`src/rtl/display_scan_ctrl_pkg.sv`:
```
// Shared types, blanking constants and the hex-to-7-segment table
// for the multiplexed display controller.
package disp_pkg;

    typedef enum logic {S_BLANK, S_SHOW} state_t;

    localparam logic [6:0] SEG_OFF = 7'h7F;
    localparam logic [7:0] AN_OFF  = 8'hFF;

    // Active-high segment code, bit order {g,f,e,d,c,b,a}
    function automatic logic [6:0] hex7(input logic [3:0] nib);
        logic [6:0] seg;
        case (nib)
            4'h0: seg = 7'h3F;
            4'h1: seg = 7'h06;
            4'h2: seg = 7'h5B;
            4'h3: seg = 7'h4F;
            4'h4: seg = 7'h66;
            4'h5: seg = 7'h6D;
            4'h6: seg = 7'h7D;
            4'h7: seg = 7'h07;
            4'h8: seg = 7'h7F;
            4'h9: seg = 7'h6F;
            4'hA: seg = 7'h77;
            4'hB: seg = 7'h7C;
            4'hC: seg = 7'h39;
            4'hD: seg = 7'h5E;
            4'hE: seg = 7'h79;
            default: seg = 7'h71;
        endcase
        return seg;
    endfunction

endpackage

```
`src/rtl/hex7seg_decode.sv`:
```
// Combinational hex nibble to active-high 7-segment decoder.
module hex7seg_decode
    import disp_pkg::*;
(
    input  logic [3:0] nibble,
    output logic [6:0] seg
);

    always_comb begin
        seg = hex7(nibble);
    end

endmodule

```
`src/rtl/display_scan_ctrl.sv`:
```
// N-digit multiplexed 7-segment scanner with per-slot blanking, leading-zero
// suppression and frame-aligned commit of loaded display values.
module display_scan_ctrl
    import disp_pkg::*;
#(
    parameter int N_DIG     = 4,
    parameter int SCAN_LIM  = 100000,
    parameter int BLANK_CYC = 1000
) (
    input  logic               i_Clk,
    input  logic               i_Reset,
    input  logic [4*N_DIG-1:0] i_Data,
    input  logic [N_DIG-1:0]   i_Dp,
    input  logic               i_Lz,
    input  logic               i_Load,
    output logic               o_Ack,
    output logic               o_Frame,
    output logic [N_DIG-1:0]   o_An,
    output logic [6:0]         o_Seg,
    output logic               o_Dp
);

    localparam int CNT_W = $clog2(SCAN_LIM);
    localparam int IDX_W = $clog2(N_DIG);

    state_t             state, state_nxt;
    logic               run;
    logic [CNT_W-1:0]   cnt, cnt_nxt;
    logic [IDX_W-1:0]   idx, idx_nxt;
    logic [4*N_DIG-1:0] disp_reg, pend_reg;
    logic [N_DIG-1:0]   dp_reg, pend_dp;
    logic               pend;

    logic               cnt_wrap, frame_wrap, commit;
    logic [3:0]         nib_sel;
    logic               dp_sel, supp_sel, upper_zero;
    logic [N_DIG-1:0]   an_sel, lz_mask;
    logic [6:0]         seg_dec;
    logic [N_DIG-1:0]   an_n;
    logic [6:0]         seg_n;
    logic               dp_n;

    // The first edge after reset only primes the outputs for cnt=0/idx=0,
    // so the opening frame gets its o_Frame pulse like every later one.
    always_comb begin
        cnt_wrap   = run && (cnt == CNT_W'(SCAN_LIM - 1));
        frame_wrap = cnt_wrap && (idx == IDX_W'(N_DIG - 1));
        commit     = frame_wrap && pend && !i_Load;
        cnt_nxt    = (!run || cnt_wrap) ? '0 : cnt + CNT_W'(1);
        idx_nxt    = idx;
        if (cnt_wrap) begin
            idx_nxt = (idx == IDX_W'(N_DIG - 1)) ? '0 : idx + IDX_W'(1);
        end
    end

    always_ff @(posedge i_Clk or negedge i_Reset) begin
        if (!i_Reset) begin
            state <= S_BLANK;
        end else begin
            state <= state_nxt;
        end
    end

    always_comb begin
        state_nxt = state;
        case (state)
            S_BLANK: if (run && cnt == CNT_W'(BLANK_CYC - 1)) state_nxt = S_SHOW;
            S_SHOW:  if (cnt_wrap) state_nxt = S_BLANK;
            default: state_nxt = S_BLANK;
        endcase
    end

    // A digit is a leading zero when it and every more significant nibble are 0
    always_comb begin
        upper_zero = 1'b1;
        lz_mask    = '0;
        for (int unsigned i = 0; i < N_DIG; i++) begin
            upper_zero = upper_zero && (disp_reg[4*(N_DIG-1-i) +: 4] == 4'h0);
            lz_mask[N_DIG-1-i] = upper_zero && (i != N_DIG - 1);
        end
    end

    always_comb begin
        nib_sel  = '0;
        dp_sel   = 1'b0;
        supp_sel = 1'b0;
        an_sel   = AN_OFF[N_DIG-1:0];
        for (int unsigned k = 0; k < N_DIG; k++) begin
            if (idx_nxt == IDX_W'(k)) begin
                nib_sel   = disp_reg[4*k +: 4];
                dp_sel    = dp_reg[k];
                supp_sel  = lz_mask[k];
                an_sel[k] = 1'b0;
            end
        end
    end

    hex7seg_decode u_dec (
        .nibble (nib_sel),
        .seg    (seg_dec)
    );

    always_comb begin
        an_n  = AN_OFF[N_DIG-1:0];
        seg_n = SEG_OFF;
        dp_n  = 1'b1;
        if (state_nxt == S_SHOW) begin
            an_n  = an_sel;
            seg_n = (i_Lz && supp_sel) ? SEG_OFF : ~seg_dec;
            dp_n  = ~dp_sel;
        end
    end

    always_ff @(posedge i_Clk or negedge i_Reset) begin
        if (!i_Reset) begin
            run      <= 1'b0;
            cnt      <= '0;
            idx      <= '0;
            disp_reg <= '0;
            dp_reg   <= '0;
            pend_reg <= '0;
            pend_dp  <= '0;
            pend     <= 1'b0;
            o_An     <= AN_OFF[N_DIG-1:0];
            o_Seg    <= SEG_OFF;
            o_Dp     <= 1'b1;
            o_Ack    <= 1'b0;
            o_Frame  <= 1'b0;
        end else begin
            run <= 1'b1;
            cnt <= cnt_nxt;
            idx <= idx_nxt;
            // A load on the wrap cycle wins and defers commit to the next frame
            if (i_Load) begin
                pend_reg <= i_Data;
                pend_dp  <= i_Dp;
                pend     <= 1'b1;
            end else if (commit) begin
                disp_reg <= pend_reg;
                dp_reg   <= pend_dp;
                pend     <= 1'b0;
            end
            o_An    <= an_n;
            o_Seg   <= seg_n;
            o_Dp    <= dp_n;
            o_Ack   <= commit;
            o_Frame <= (cnt_nxt == '0) && (idx_nxt == '0);
        end
    end

endmodule

```
`config.mk`:
```
export PLATFORM = asap7
export DESIGN_NAME = display_scan_ctrl
export DESIGN_NICKNAME = d
export VERILOG_FILES = /design/src/rtl/display_scan_ctrl_pkg.sv /design/src/rtl/hex7seg_decode.sv /design/src/rtl/display_scan_ctrl.sv
export SDC_FILE = /design/constraint.sdc
export NUM_CORES = 1
export LEC_CHECK = 0
export ABC_CLOCK_PERIOD_IN_PS = 910
export BUFFER_PORTS_ARGS = -buffer_cell BUFx2_ASAP7_75t_R
export CAP_MARGIN = 40
export CORE_AREA = 2.5 2.5 11.6 12.7
export CORNER = BC
export DETAILED_ROUTE_END_ITERATION = 7
export DIE_AREA = 0 0 14.1 15.2
export GPL_ROUTABILITY_DRIVEN = 1
export PLACE_DENSITY = 0.83
export SLEW_MARGIN = 20
export SYNTH_ARGS = -nofsm -noshare
export SYNTH_HDL_FRONTEND = slang
export SYNTH_SLANG_ARGS = --single-unit
export TNS_END_PERCENT = 1
```
`constraint.sdc`:
```
# times in ps, capacitances in fF
create_clock -name i_Clk -period 910 [get_ports i_Clk]
set_input_delay 136.5 -clock i_Clk [delete_from_list [all_inputs] [get_ports i_Clk]]
set_output_delay 136.5 -clock i_Clk [all_outputs]
set_load 1 [all_outputs]
```
Yosys cells after proc, flatten, opt, wreduce, memory -nomap -nowiden
Memory sizes are Yosys's and may differ from the RTL's.
Cells that the tools add are included.
{"block": "word_totals", "regBits": 76, "mem_bits_ro": 112, "in_bits": 24, "output_inout_bits": 14, "elab_cells": 73, "n_memories": 1}
{"memory": "(no name shown)", "depth": 16, "word_bits": 7, "rd": 1, "rd_ports_with_merged_regs": 0, "wr": 0, "line": "display_scan_ctrl_pkg.sv:13", "text": "case (nib)"}
{"block": "op_classes", "addsub": 2, "n_eq_ne": 6, "mux": 27, "bitwise": 4, "n_reduce_logical": 19}
{"cell": "4-bit 2-to-1 mux", "n": 5}
{"cell": "17-bit by 1-bit adder with 17-bit output (second input constant)", "n": 1}
{"cell": "17-bit by 10-bit == test with 1-bit output (second input constant)", "n": 1}
{"cell": "17-bit == test (second input constant)", "n": 1}
{"cell": "17-bit logical NOT", "n": 1}
{"cell": "17-bit 2-to-1 mux", "n": 1}
{"cell": "1-bit 2-to-1 mux", "n": 16}
{"cell": "7-bit 2-to-1 mux", "n": 2}
{"cell": "4-bit logical NOT", "n": 3}
{"cell": "1-bit logical AND", "n": 9}
{"cell": "7-bit NOT", "n": 1}
{"cell": "2-bit == test (second input constant)", "n": 3}
{"cell": "2-bit 2-to-1 mux", "n": 2}
{"cell": "1-bit NOT", "n": 3}
{"cell": "2-bit by 1-bit adder with 2-bit output (second input constant)", "n": 1}
{"cell": "2-bit by 1-bit == test with 1-bit output (second input constant)", "n": 1}
{"cell": "1-bit logical NOT", "n": 2}
{"cell": "2-bit logical NOT", "n": 1}
{"cell": "1-bit case mux with 2 select lines", "n": 1}
{"cell": "2-bit AND reduction", "n": 1}
{"cell": "2-bit nonzero test", "n": 1}
{"cell": "1-bit logical OR", "n": 1}

Logic depth before layout (Yosys ltp)
Gate-level depths: netlist (run 1).
An unclocked memory read counts as a cell.
{"block": "logic_depth", "ltp_word": 12, "ltp_mapped": 11, "mapped_depth_nobuf": 8}

Hierarchy
From an unflattened synthesis (run 1), not the netlist that was laid out.
{"block": "hier_totals", "hier_cells": 372, "area_unflattened_um2": 56.279}
{"mod": "display_scan_ctrl", "n_inst": 1, "cells_per_inst": 340, "area_each_um2": 52.852, "seq_area_each_um2": 28.810}
{"mod": "hex7seg_decode", "n_inst": 1, "cells_per_inst": 32, "area_each_um2": 3.426, "seq_area_each_um2": 0.000}

Worst setup path before layout (run 1)
No wires, ideal clock.
{"block": "synth_timing", "path_type": "flip-flop to flip-flop", "startpoint": "register cnt[0]", "endpoint": "register cnt[16]", "setup_ps": 14.6, "arrival_ps": 291.7, "slack_ps": 603.6, "path_stages_with_launch": 10, "path_buffers": 1, "synth_period_minus_slack_ps": 306.4, "path_cell_list": "DFFASRHQNx1 -> OR5x1 -> BUFx6f -> OR5x1 -> OR3x1 -> OR3x1 -> OR3x1 -> OR2x2 -> XOR2x2 -> AND2x2"}
{"block": "synth_between", "elab_chain_cells": 4}
{"item": "start, declared", "line": "display_scan_ctrl.sv:28", "text": "logic [CNT_W-1:0] cnt, cnt_nxt;"}
{"item": "start signal, assigned", "line": "display_scan_ctrl.sv:131", "text": "cnt <= cnt_nxt;"}
{"item": "branches (longest 3 deep; another with 17-bit by 1-bit adder with 17-bit output)"}
{"item": "17-bit 2-to-1 mux *", "line": "display_scan_ctrl.sv:49", "text": "cnt_nxt = (!run || cnt_wrap) ? '0 : cnt + CNT_W'(1);"}
{"item": "named net cnt_nxt[16]", "line": "display_scan_ctrl.sv:28"}
Mark *: on every way through the listed nets, which the timed path passes.
A chain may end at the register's enable or synchronous reset.

Final worst setup path (run 1)
Same ends and word-level chain as after synthesis.

==> qor.csv, run 1 <==
metric,value,unit
power_density,3070,nW/um^2
status,"complete, no violations",
initial_utilization,61.3,%
grt_max_degree,40,
power_frac_comb,8.3,%
core_area,90.1,um^2
slew_violations,0,
p_leak,32.9,nW
ctsResizeCount,0,
tightest_slew,123,ps
clkPwrFrac,42.2,%
synth_most_common_cell,DFFASRHQNx1,
numCtsBuffers,9,
stdcell_count,556,
io_buffers,37,
crit_fanout,8,
die_y,15.2,um
drt_iter0_drc,155,
synth_warnings,1,
synth_seq_cells,76,
viasPerCell,6.48,
maxCapViolCount,0,
rows,37,
cts_tree,built,
period_needed,330,ps
synthArstFlopShare,100,%
intPower,0.000141,W
cts.path.max_buffers,2,
rsz0062_at_grt,false,
dieArea,214,um^2
avgSynthCellArea,0.151,um^2
slew_headroom,61.5,%
grt_pass1_wl,1590,um
grt_pass1_vias,3333,
critPathCaptureType,flop,
drt-pass1-iter-count,4,
synthDominantCellAreaShare,52.2,%
area_delta_synth_final,16.7,%
fin_ws,580,ps
dp_hpwl,721,um
m4RoutedLength,91,um
synth_cell_types,32,
synthFlopType,DFFASRHQNx1,
die_w,14.1,um
wl_m2,349,um
insertion_delay,48,ps
cts_root_buffer,BUFx2,
cts.sinks,76,
peakVddDrop,987,uV
p_seq_share,49.5,%
hold_class,reg -> reg,
place_inst,540,
fin_worst_skew,4.12,ps
cts_setup_buffers,0,
io_pins,38,
drcViolationCount,0,
routed-wl-m3,478,um
p_sw_share,28.6,%
nNetsFinal,501,
detail_route.wl_per_cell,1.71,um
grt_usage,5.59,%
fmax,3030,MHz
period_share,36.3,%
vias,3604,
tns,0,ps
ys_seq_area_share,52.2,%
overflow,0,
cts_max_level,3,
worstPathArrival,368,ps
diodes,0,
yosysTopAreaCell,DFFASRHQNx1,
hold_viol,0,
drive_gt1_share,25.7,%
synthTopCellsByArea,"DFFASRHQNx1 52%, AND2x2 4.9%, NOR2x1 4.4%",
synth.cell_area,55.2,um^2
place.gp.congestion,0.551,
switchingPower,0.0000565,W
setup_viol,0,
cts_hold_buf,0,
cp-start-kind,flop,
critical_path_required,948,ps
worstSetupPathType,reg -> reg,
dp_slack,561,ps
ant_nets,0,
synthCells,365,
wl,951,um
cts.clk_slew.worst_paths,27,ps
synth_commonest_cells,"76 x DFFASRHQNx1, 41 x INVx1, 31 x AND2x2, 28 x NOR2x1, 27 x AO21x1",
stage by stage:
| step | power (W) | area (um^2) | util, % | hold WS (ps) |
|---|---|---|---|---|
| 2_1_floorplan | 0.000111 | 58.5 | - | 38.4 |
| 3_3_place_gp | 0.000116 | 62.2 | 69.0 | 39.0 |
| 3_5_place_dp | 0.000117 | 62.7 | 69.6 | 40.0 |
| 4_1_cts | 0.000198 | 64.4 | 71.5 | 39.6 |
| 5_1_grt | 0.000204 | 64.4 | 71.5 | 39.8 |
| 6_report | 0.000198 | 64.4 | 71.5 | 39.5 |
layout by cell type, fill, tap and decap left out, drive strengths merged:
cell and count:
AND2 32, AND3 21, AND4 4, AND5 6
AO21 27, AO22 2, AO221 9, AO222 2
AO32 1, AOI21 15, AOI211 1, AOI221 1
BUF 54, DFFASRHQN 76, INV 43, MAJ 1
NAND2 24, NOR2 28, NOR3 1, OA21 12
OA211 4, OAI21 7, OR2 11, OR3 7
OR4 8, OR5 3, TIEHI 77, XNOR2 2
XOR2 3
cell families (layout without fill, tap and decap cells):
family / Yosys count / in the layout / synth area share, %
buffers and inverters: 56 / 97 / 5.63
AND/OR/NAND/NOR: 145 / 145 / 24.0
XOR/XNOR: 5 / 5 / 1.45
flip-flops: 76 / 76 / 52.2
AO/OA/AOI/OAI: 81 / 81 / 16.4
other: 1 / 77 / 0.0792
adder cells (fa/ha/maj): 1 / 1 / 0.238
power by group through the flow:
stage,Sequential (W),Clock [W],Combinational [W]
6_report,0.0000978,0.0000835,0.0000164
5_1_grt,0.0000981,0.0000883,0.0000175
4_1_cts,0.0000979,0.0000842,0.0000163
3_5_place_dp,0.000101,0,0.0000163
3_3_place_gp,0.000101,0,0.0000154
2_1_floorplan,0.000100,0,0.0000104
worst paths after layout:
path                            depth (start not counted)          from      endpoint  slack (ps)
worst max-delay path                                    8        cnt[0]       cnt[16]         580
worst min-delay path                                    1  pend_reg[13]  disp_reg[13]          39
worst max register to register                          8        cnt[0]       cnt[16]         580
worst min register to register                          1  pend_reg[13]  disp_reg[13]          39
max in group asynchronous                               3       i_Reset  disp_reg[13]         724
min in group asynchronous                               1       i_Reset    pend_dp[0]          84
area by class of cell:
cell class | instances | area (um^2)
sequential | 76 | 28.8
fill | 486 | 25.7
multi-input combinational | 232 | 23.2
tie | 77 | 3.37
timing repair buffer | 40 | 3.34
tap | 74 | 2.16
inverter | 41 | 1.79
clock buffer | 14 | 1.55
clock inverter | 2 | 0.160
worst max-delay path: stages (launching register included):
cell	delay (ps)
DFFASRHQNx1	60
OR5x1	56
OR5x1	46
OR3x1	31
OR3x1	31
OR3x1	29
OR2x2	23
XOR2x2	25
AND2x2	14
layer usage:
metal / global-route usage, % / share of wire, % / up-vias
M7: 0 / 0 / -
M6: 0 / 0 / 0
M5: 1.96 / 3.4 / 0
M4: 2.24 / 9.6 / 25
M3: 10.9 / 50 / 192
M2: 12.2 / 37 / 2002
M1: - / - / 1385
(Power assumes the default switching activity.)
==> run 2: changes to the inputs <==
--- a/config.mk
+++ b/config.mk
@@ -5,15 +5,16 @@
 export SDC_FILE = /design/constraint.sdc
 export NUM_CORES = 1
 export LEC_CHECK = 0
-export ABC_CLOCK_PERIOD_IN_PS = 910
+export ABC_AREA = 1
+export ABC_CLOCK_PERIOD_IN_PS = 280
 export BUFFER_PORTS_ARGS = -buffer_cell BUFx2_ASAP7_75t_R
 export CAP_MARGIN = 40
-export CORE_AREA = 2.5 2.5 11.6 12.7
+export CORE_AREA = 2.5 2.5 12.6 13.8
 export CORNER = BC
 export DETAILED_ROUTE_END_ITERATION = 7
-export DIE_AREA = 0 0 14.1 15.2
+export DIE_AREA = 0 0 15.1 16.3
 export GPL_ROUTABILITY_DRIVEN = 1
-export PLACE_DENSITY = 0.83
+export PLACE_DENSITY = 0.77
 export SLEW_MARGIN = 20
 export SYNTH_ARGS = -nofsm -noshare
 export SYNTH_HDL_FRONTEND = slang
==> constraint.sdc (replaced) <==
# times in ps, capacitances in fF
create_clock -name i_Clk -period 280 [get_ports i_Clk]
set_input_delay 42 -clock i_Clk [delete_from_list [all_inputs] [get_ports i_Clk]]
set_output_delay 42 -clock i_Clk [all_outputs]
set_load 1 [all_outputs]
==> qor.csv, run 2 <==
metric,value,unit,change
status,"complete, no violations",,unchanged
io_pins,38,,unchanged
stdcell_count,663,,was 556
drt-pass1-iter-count,4,,unchanged
synth_cell_types,26,,was 32
overflow,0,,unchanged
cts.sinks,76,,unchanged
p_leak,40.0,nW,was 32.9 nW
cts.path.max_buffers,2,,unchanged
peakVddDrop,3320,uV,was 987 uV
wl,1050,um,was 951 um
finalHoldWorstSlack,4.96,ps,was 39.5 ps
core_area,111,um^2,was 90.1 um^2
maxCapViolCount,0,,unchanged
period_share,98.8,%,was 36.3%
startpoint,cnt[12],,was cnt[0]
drt_iter0_drc,88,,was 155
total_power,0.000617,W,was 0.000198 W
diodes,0,,unchanged
slew_violations,0,,unchanged
fin_worst_skew,3.43,ps,was 4.12 ps
place.gp.congestion,0.552,,was 0.551
synth_seq_cells,76,,unchanged
dp_hpwl,850,um,was 721 um
initial_utilization,53.1,%,was 61.3%
r2r_end,o_Seg[3],,was cnt[16]
synth_warnings,1,,unchanged
viasPerCell,5.93,,was 6.48
die_w,15.1,um,was 14.1 um
drcViolationCount,0,,unchanged
synth_commonest_cells,"76 x DFFASRHQNx1, 63 x NOR2x1, 59 x INVx1, 50 x AO21x1, 31 x NAND2x1",,"was 76 x DFFASRHQNx1, 41 x INVx1, 31 x AND2x2, 28 x NOR2x1, 27 x AO21x1"
layout_commonest_cell,TIEHIx1,,unchanged
cts.clk_slew.worst_paths,19,ps,was 27 ps
grt_pass1_wl,1740,um,was 1590 um
drive_gt1_share,24.8,%,was 25.7%
rsz0062_at_grt,true,,was false
worstSetupPathType,reg -> reg,,unchanged
hold_viol,0,,unchanged
fillers,576,,was 486
fin_ws,3.40,ps,was 580 ps
area_delta_synth_final,24.0,%,was 16.7%
cts_max_level,3,,unchanged
crit_fanout,6,,was 8
worstPathArrival,310,ps,was 368 ps
layout_common_cells,"77 x TIEHIx1, 76 x DFFASRHQNx1, 61 x NOR2x1",,"was 77 x TIEHIx1, 76 x DFFASRHQNx1, 47 x BUFx2"
endpoint,o_Seg[3],,was cnt[16]
detail_route.wl_per_cell,1.58,um,was 1.71 um
cp_slowest_cell,DFFASRHQNx1,,unchanged
cp-start-kind,flop,,unchanged
avgSynthCellArea,0.143,um^2,was 0.151 um^2
tightest_slew,109,ps,was 123 ps
grt_max_degree,52,,was 40
setup_viol,0,,unchanged
synthDominantCellAreaShare,48.8,%,was 52.2%
regToRegSetupSlack,3,ps,was 580 ps
critPathCaptureType,flop,,unchanged
synth_most_common_cell,DFFASRHQNx1,,unchanged
yosysTopAreaCell,DFFASRHQNx1,,unchanged
place_inst,639,,was 540
crit_chain,NAND2x2 > NOR2x2 > NAND2x2 > NOR2x2 > NAND2x2 > NAND2x2 > BUFx3 > NAND2x2 > NOR2x1 > OAI21x1 > BUFx6f > NAND2x1 > NOR2x1 > OAI21x1 > NAND2x2,,was OR5x1 > OR5x1 > OR3x1 > OR3x1 > OR3x1 > OR2x2 > XOR2x2 > AND2x2
io_buffers,37,,unchanged
timing.rr.start,cnt[12],,was cnt[0]
grt_pass1_vias,3731,,"was 3,333"
vias,3934,,"was 3,604"
ys_seq_area_share,48.8,%,was 52.2%
rows,41,,was 37
critical_path_cell_count,15,,was 8
synthCells,413,,was 365
fmax,3620,MHz,was 3030 MHz
numCtsBuffers,9,,unchanged
cts_tree,built,,unchanged
insertion_delay,47,ps,was 48 ps
critical_path_required,313,ps,was 948 ps
dp_slack,-1.48,ps,was 561 ps
period_needed,277,ps,was 330 ps
cts_root_buffer,BUFx4,,was BUFx2
synthArstFlopShare,100,%,unchanged
synthTopCellsByArea,"DFFASRHQNx1 49%, NOR2x1 9.3%, AO21x1 7.4%",,"was DFFASRHQNx1 52%, AND2x2 4.9%, NOR2x1 4.4%"
power_density,8440,nW/um^2,was 3070 nW/um^2
crit_family,simple AND/OR/NAND/NOR gates,,unchanged
hold_class,in -> reg,,was reg -> reg
grt_usage,5.32,%,was 5.59%
cp.buffers_inverters,2,,was 0
dieArea,246,um^2,was 214 um^2
ant_nets,0,,unchanged
max_stage_delay,56,ps,was 60 ps
die_y,16.3,um,was 15.2 um
reg2reg_depth,15,,was 8
critPathMostFrequentCell,NAND2x2,,was OR3x1
synthFlopType,DFFASRHQNx1,,unchanged
synth.cell_area,59.0,um^2,was 55.2 um^2
routed-wl-m3,549,um,was 478 um
nNetsFinal,601,,was 501
wl_m2,378,um,was 349 um
slew_headroom,66.0,%,was 61.5%
m4RoutedLength,94,um,was 91 um
==> run 2: through the flow <==
stage | instance area [um^2] | utilization (%) | setup TNS (ps)
floorplan | 62.5 | - | -15.4
global placement | 70.6 | 63.5 | 0
detailed placement | 70.6 | 63.5 | -1.48
CTS | 72.7 | 65.4 | 0
global route | 73.1 | 65.8 | -22.3
finish | 73.1 | 65.8 | 0
==> run 2: how the worst min path moves through the flow <==
stage	startpoint	end	slack [ps]	depth (start not counted)
after CTS	i_Data[2]	pend_reg[2]	4	2
after detailed placement	pend_reg[1]	disp_reg[1]	39	1
after global routing	i_Dp[2]	pend_dp[2]	3	2
after floorplan	i_Reset	o_An[0]	16	0
after global placement	pend_reg[1]	disp_reg[1]	39	1
final	i_Data[2]	pend_reg[2]	5	2
==> run 2: report_power, final <==
| part | total, W | switching, W | internal [W] |
|---|---|---|---|
| combinational | 0.0000558 | 0.0000348 | 0.0000210 |
| sequential | 0.000304 | 0.0000106 | 0.000294 |
| clock | 0.000257 | 0.000141 | 0.000117 |
| total | 0.000617 | 0.000186 | 0.000431 |
==> run 2: kinds of logic (layout without fill, tap and decap cells) <==
family          count (synthesis)  count (layout)  synth area share [%]
buf+inv                        76             168                  6.45
flops                          76              76                  48.8
simple gates                  162             162                  27.9
compound gates                 98              98                  16.7
other cells                     1              77                0.0741
==> run 2: cell type report <==
class                   count  area, um^2  area share, %
clock buffers              12        1.30           1.77
clock inverters             3       0.262          0.359
flip-flops and latches     76        28.8           39.4
multi-input cells         260        26.5           36.2
tie cells                  77        3.37           4.60
well taps                  82        2.39           3.27
repair buffers             87        7.42           10.1
inverters                  66        3.09           4.23
==> run 2: what timing repair did <==
item                                    CTS  global route
hold buffers                              0             0
setup buffers                             6             3
gates resized for setup                   0             6
pin swaps                                 2             7
endpoints found under the setup margin    4             6
==> run 2: metal layers <==
metal  track usage, %  share of wire [%]
M7                  0                  0
M6                  0                  0
M5               1.31                2.2
M4               2.16                9.0
M3               11.3                 53
M2               11.0                 36
==> run 3: changes to the inputs <==
--- a/config.mk
+++ b/config.mk
@@ -7,12 +7,12 @@
 export LEC_CHECK = 0
 export ABC_AREA = 1
 export ABC_CLOCK_PERIOD_IN_PS = 280
-export BUFFER_PORTS_ARGS = -buffer_cell BUFx2_ASAP7_75t_R
 export CAP_MARGIN = 40
-export CORE_AREA = 2.5 2.5 12.6 13.8
+export CORE_AREA = 2.5 2.5 12.3 13.5
 export CORNER = BC
 export DETAILED_ROUTE_END_ITERATION = 7
-export DIE_AREA = 0 0 15.1 16.3
+export DIE_AREA = 0 0 14.8 16
+export DONT_BUFFER_PORTS = 1
 export GPL_ROUTABILITY_DRIVEN = 1
 export PLACE_DENSITY = 0.77
 export SLEW_MARGIN = 20
==> qor.csv, run 3 (synthesized netlist as in run 2, its figures left out) <==
metric,value,unit,change
status,finished with violations,,"was complete, no violations"
violations,negative setup slack,,
timing.rr.start,cnt[5],,was cnt[12]
viasPerCell,6.14,,was 5.93
hold_viol,0,,unchanged
cts.path.max_buffers,2,,unchanged
slew_violations,0,,unchanged
r2r_end,o_Seg[3],,unchanged
critical_path_cell_count,15,,unchanged
numCtsBuffers,9,,unchanged
nNetsFinal,604,,was 601
die_y,16,um,was 16.3 um
slew_headroom,56.2,%,was 66.0%
rsz0062_at_grt,true,,unchanged
reg2reg_depth,15,,unchanged
crit_family,simple AND/OR/NAND/NOR gates,,unchanged
die_w,14.8,um,was 15.1 um
maxCapViolCount,0,,unchanged
finalHoldWorstSlack,8.11,ps,was 4.96 ps
fin_worst_skew,3.13,ps,was 3.43 ps
io_pins,38,,unchanged
initial_utilization,56.2,%,was 53.1%
fin_ws,-0.929,ps,was 3.40 ps
dieArea,237,um^2,was 246 um^2
critPathMostFrequentCell,NAND2x2,,unchanged
cts.clk_slew.worst_paths,18,ps,was 19 ps
critical_path_required,313,ps,about the same
grt_pass1_vias,3846,,"was 3,731"
crit_chain,INVx2 > NOR3x1 > NAND2x2 > NOR2x2 > NAND2x2 > NOR2x1 > BUFx3 > NOR2x2 > NAND2x2 > NOR2x1 > OAI21x1 > BUFx3 > NOR3x2 > OAI21x1 > NAND2x2,,was NAND2x2 > NOR2x2 > NAND2x2 > NOR2x2 > NAND2x2 > NAND2x2 > BUFx3 > NAND2x2 > NOR2x1 > OAI21x1 > BUFx6f > NAND2x1 > NOR2x1 > OAI21x1 > NAND2x2
insertion_delay,47,ps,about the same
grt_pass1_wl,1830,um,was 1740 um
detail_route.wl_per_cell,1.66,um,was 1.58 um
cp-start-kind,flop,,unchanged
peakVddDrop,3760,uV,was 3320 uV
wl,1110,um,was 1050 um
overflow,0,,unchanged
crit_fanout,6,,unchanged
place.gp.congestion,0.559,,was 0.552
cts_root_buffer,BUFx4,,unchanged
ant_nets,0,,unchanged
cts_tree,built,,unchanged
hold_class,in -> async,,was in -> reg
layout_commonest_cell,TIEHIx1,,unchanged
worstSetupPathType,reg -> reg,,unchanged
period_share,100,%,was 98.8%
final_core_util,70.3,%,was 65.8%
cts_max_level,3,,unchanged
m4_usage,2.67,%,was 2.16%
tightest_slew,140,ps,was 109 ps
layout_common_cells,"77 x TIEHIx1, 76 x DFFASRHQNx1, 62 x NOR2x1",,"was 77 x TIEHIx1, 76 x DFFASRHQNx1, 61 x NOR2x1"
diodes,0,,unchanged
rows,40,,was 41
core_area,105,um^2,was 111 um^2
drive_gt1_share,25.1,%,was 24.8%
critPathCaptureType,flop,,unchanged
grt_usage,5.84,%,was 5.32%
cp.buffers_inverters,3,,was 2
grt_max_degree,77,,was 52
fmax,3560,MHz,was 3620 MHz
grt_util_m2,12.0,%,was 11.0%
setup_viol,1,,was 0
regToRegSetupSlack,-0.9,ps,was 3 ps
vias,4081,,"was 3,934"
p_leak,39.4,nW,was 40.0 nW
period_needed,281,ps,was 277 ps
drcViolationCount,0,,unchanged
worstPathArrival,314,ps,was 310 ps
max_stage_delay,53,ps,was 56 ps
gr-usage-m3,12.2,%,was 11.3%
drt_iter0_drc,130,,was 88
drt-pass1-iter-count,4,,unchanged
power_density,9140,nW/um^2,was 8440 nW/um^2
grt.busiest_layer,M3,,unchanged
dp_slack,-3.18,ps,was -1.48 ps
dp_hpwl,806,um,was 850 um
cp_slowest_cell,DFFASRHQNx1,,unchanged
area_delta_synth_final,25.1,%,was 24.0%
cts.sinks,76,,unchanged
io_buffers,0,,was 37
==> run 3: cell count changes in the layout (fill, tap and decap cells not counted), sizes merged <==
cell and change:
INV -1, BUF +5
==> run 3: worst max-delay path by stage <==
stage / startpoint / end
2_1_floorplan: cnt[8] / o_Seg[3]
3_3_place_gp: cnt[10] / o_Seg[3]
3_5_place_dp: cnt[1] / o_Seg[3]
4_1_cts: cnt[1] / o_Seg[3]
5_1_grt: cnt[13] / o_Seg[3]
6_report: cnt[5] / o_Seg[3]
==> run 3: worst reg2reg max path, stage by stage (launching register included) <==
cell	delay (ps)
DFFASRHQNx1	53
INVx2	13
NOR3x1	14
NAND2x2	15
NOR2x2	15
NAND2x2	15
NOR2x1	13
BUFx3	18
NOR2x2	11
NAND2x2	11
NOR2x1	10
OAI21x1	20
BUFx3	24
NOR3x2	12
OAI21x1	11
NAND2x2	11
==> run 3: per-layer routing <==
metal  routed length [um]  vias up
M1                      -     1588
M2                    373     2251
M3                    584      214
M4                    121       28
M5                     27        0
M6                      0        0
M7                      0        -
==> run 3: area by class of cell <==
| class | count | area [um^2] |
|---|---|---|
| clock buffers | 14 | 1.85 |
| clock inverters | 2 | 0.160 |
| fillers | 524 | 31.2 |
| inverters | 66 | 3.08 |
| multi-input cells | 260 | 26.6 |
| flip-flops and latches | 76 | 28.8 |
| well taps | 80 | 2.33 |
| tie cells | 77 | 3.37 |
| repair buffers | 90 | 7.61 |
==> run 3: report_power, final <==
| part | leakage [nW] | internal, W | switching [W] |
|---|---|---|---|
| combinational | 29.3 | 0.0000285 | 0.0000336 |
| clock | 1.64 | 0.000168 | 0.000139 |
| sequential | 8.50 | 0.000294 | 0.0000107 |
| total | 39.4 | 0.000491 | 0.000184 |
==> run 3: through the flow <==
stage	TNS [ps]	area, um^2	power [W]	instances
after detailed placement	-4.19	67.2	0.000346	595
after CTS	-0.956	73.2	0.000675	660
final	-0.929	73.8	0.000674	665
after global routing	-53.0	73.8	0.000694	665
after floorplan	-15.4	62.5	0.000347	489
after global placement	0	67.2	0.000345	595
==> run 3: timing repair <==
| action | in CTS | in global routing |
|---|---|---|
| endpoints found under the hold margin | 97 | 2 |
| setup buffers | 7 | 4 |
| pin swaps | 10 | 17 |
| endpoints found under the setup margin | 3 | 7 |
| hold buffers | 42 | 1 |
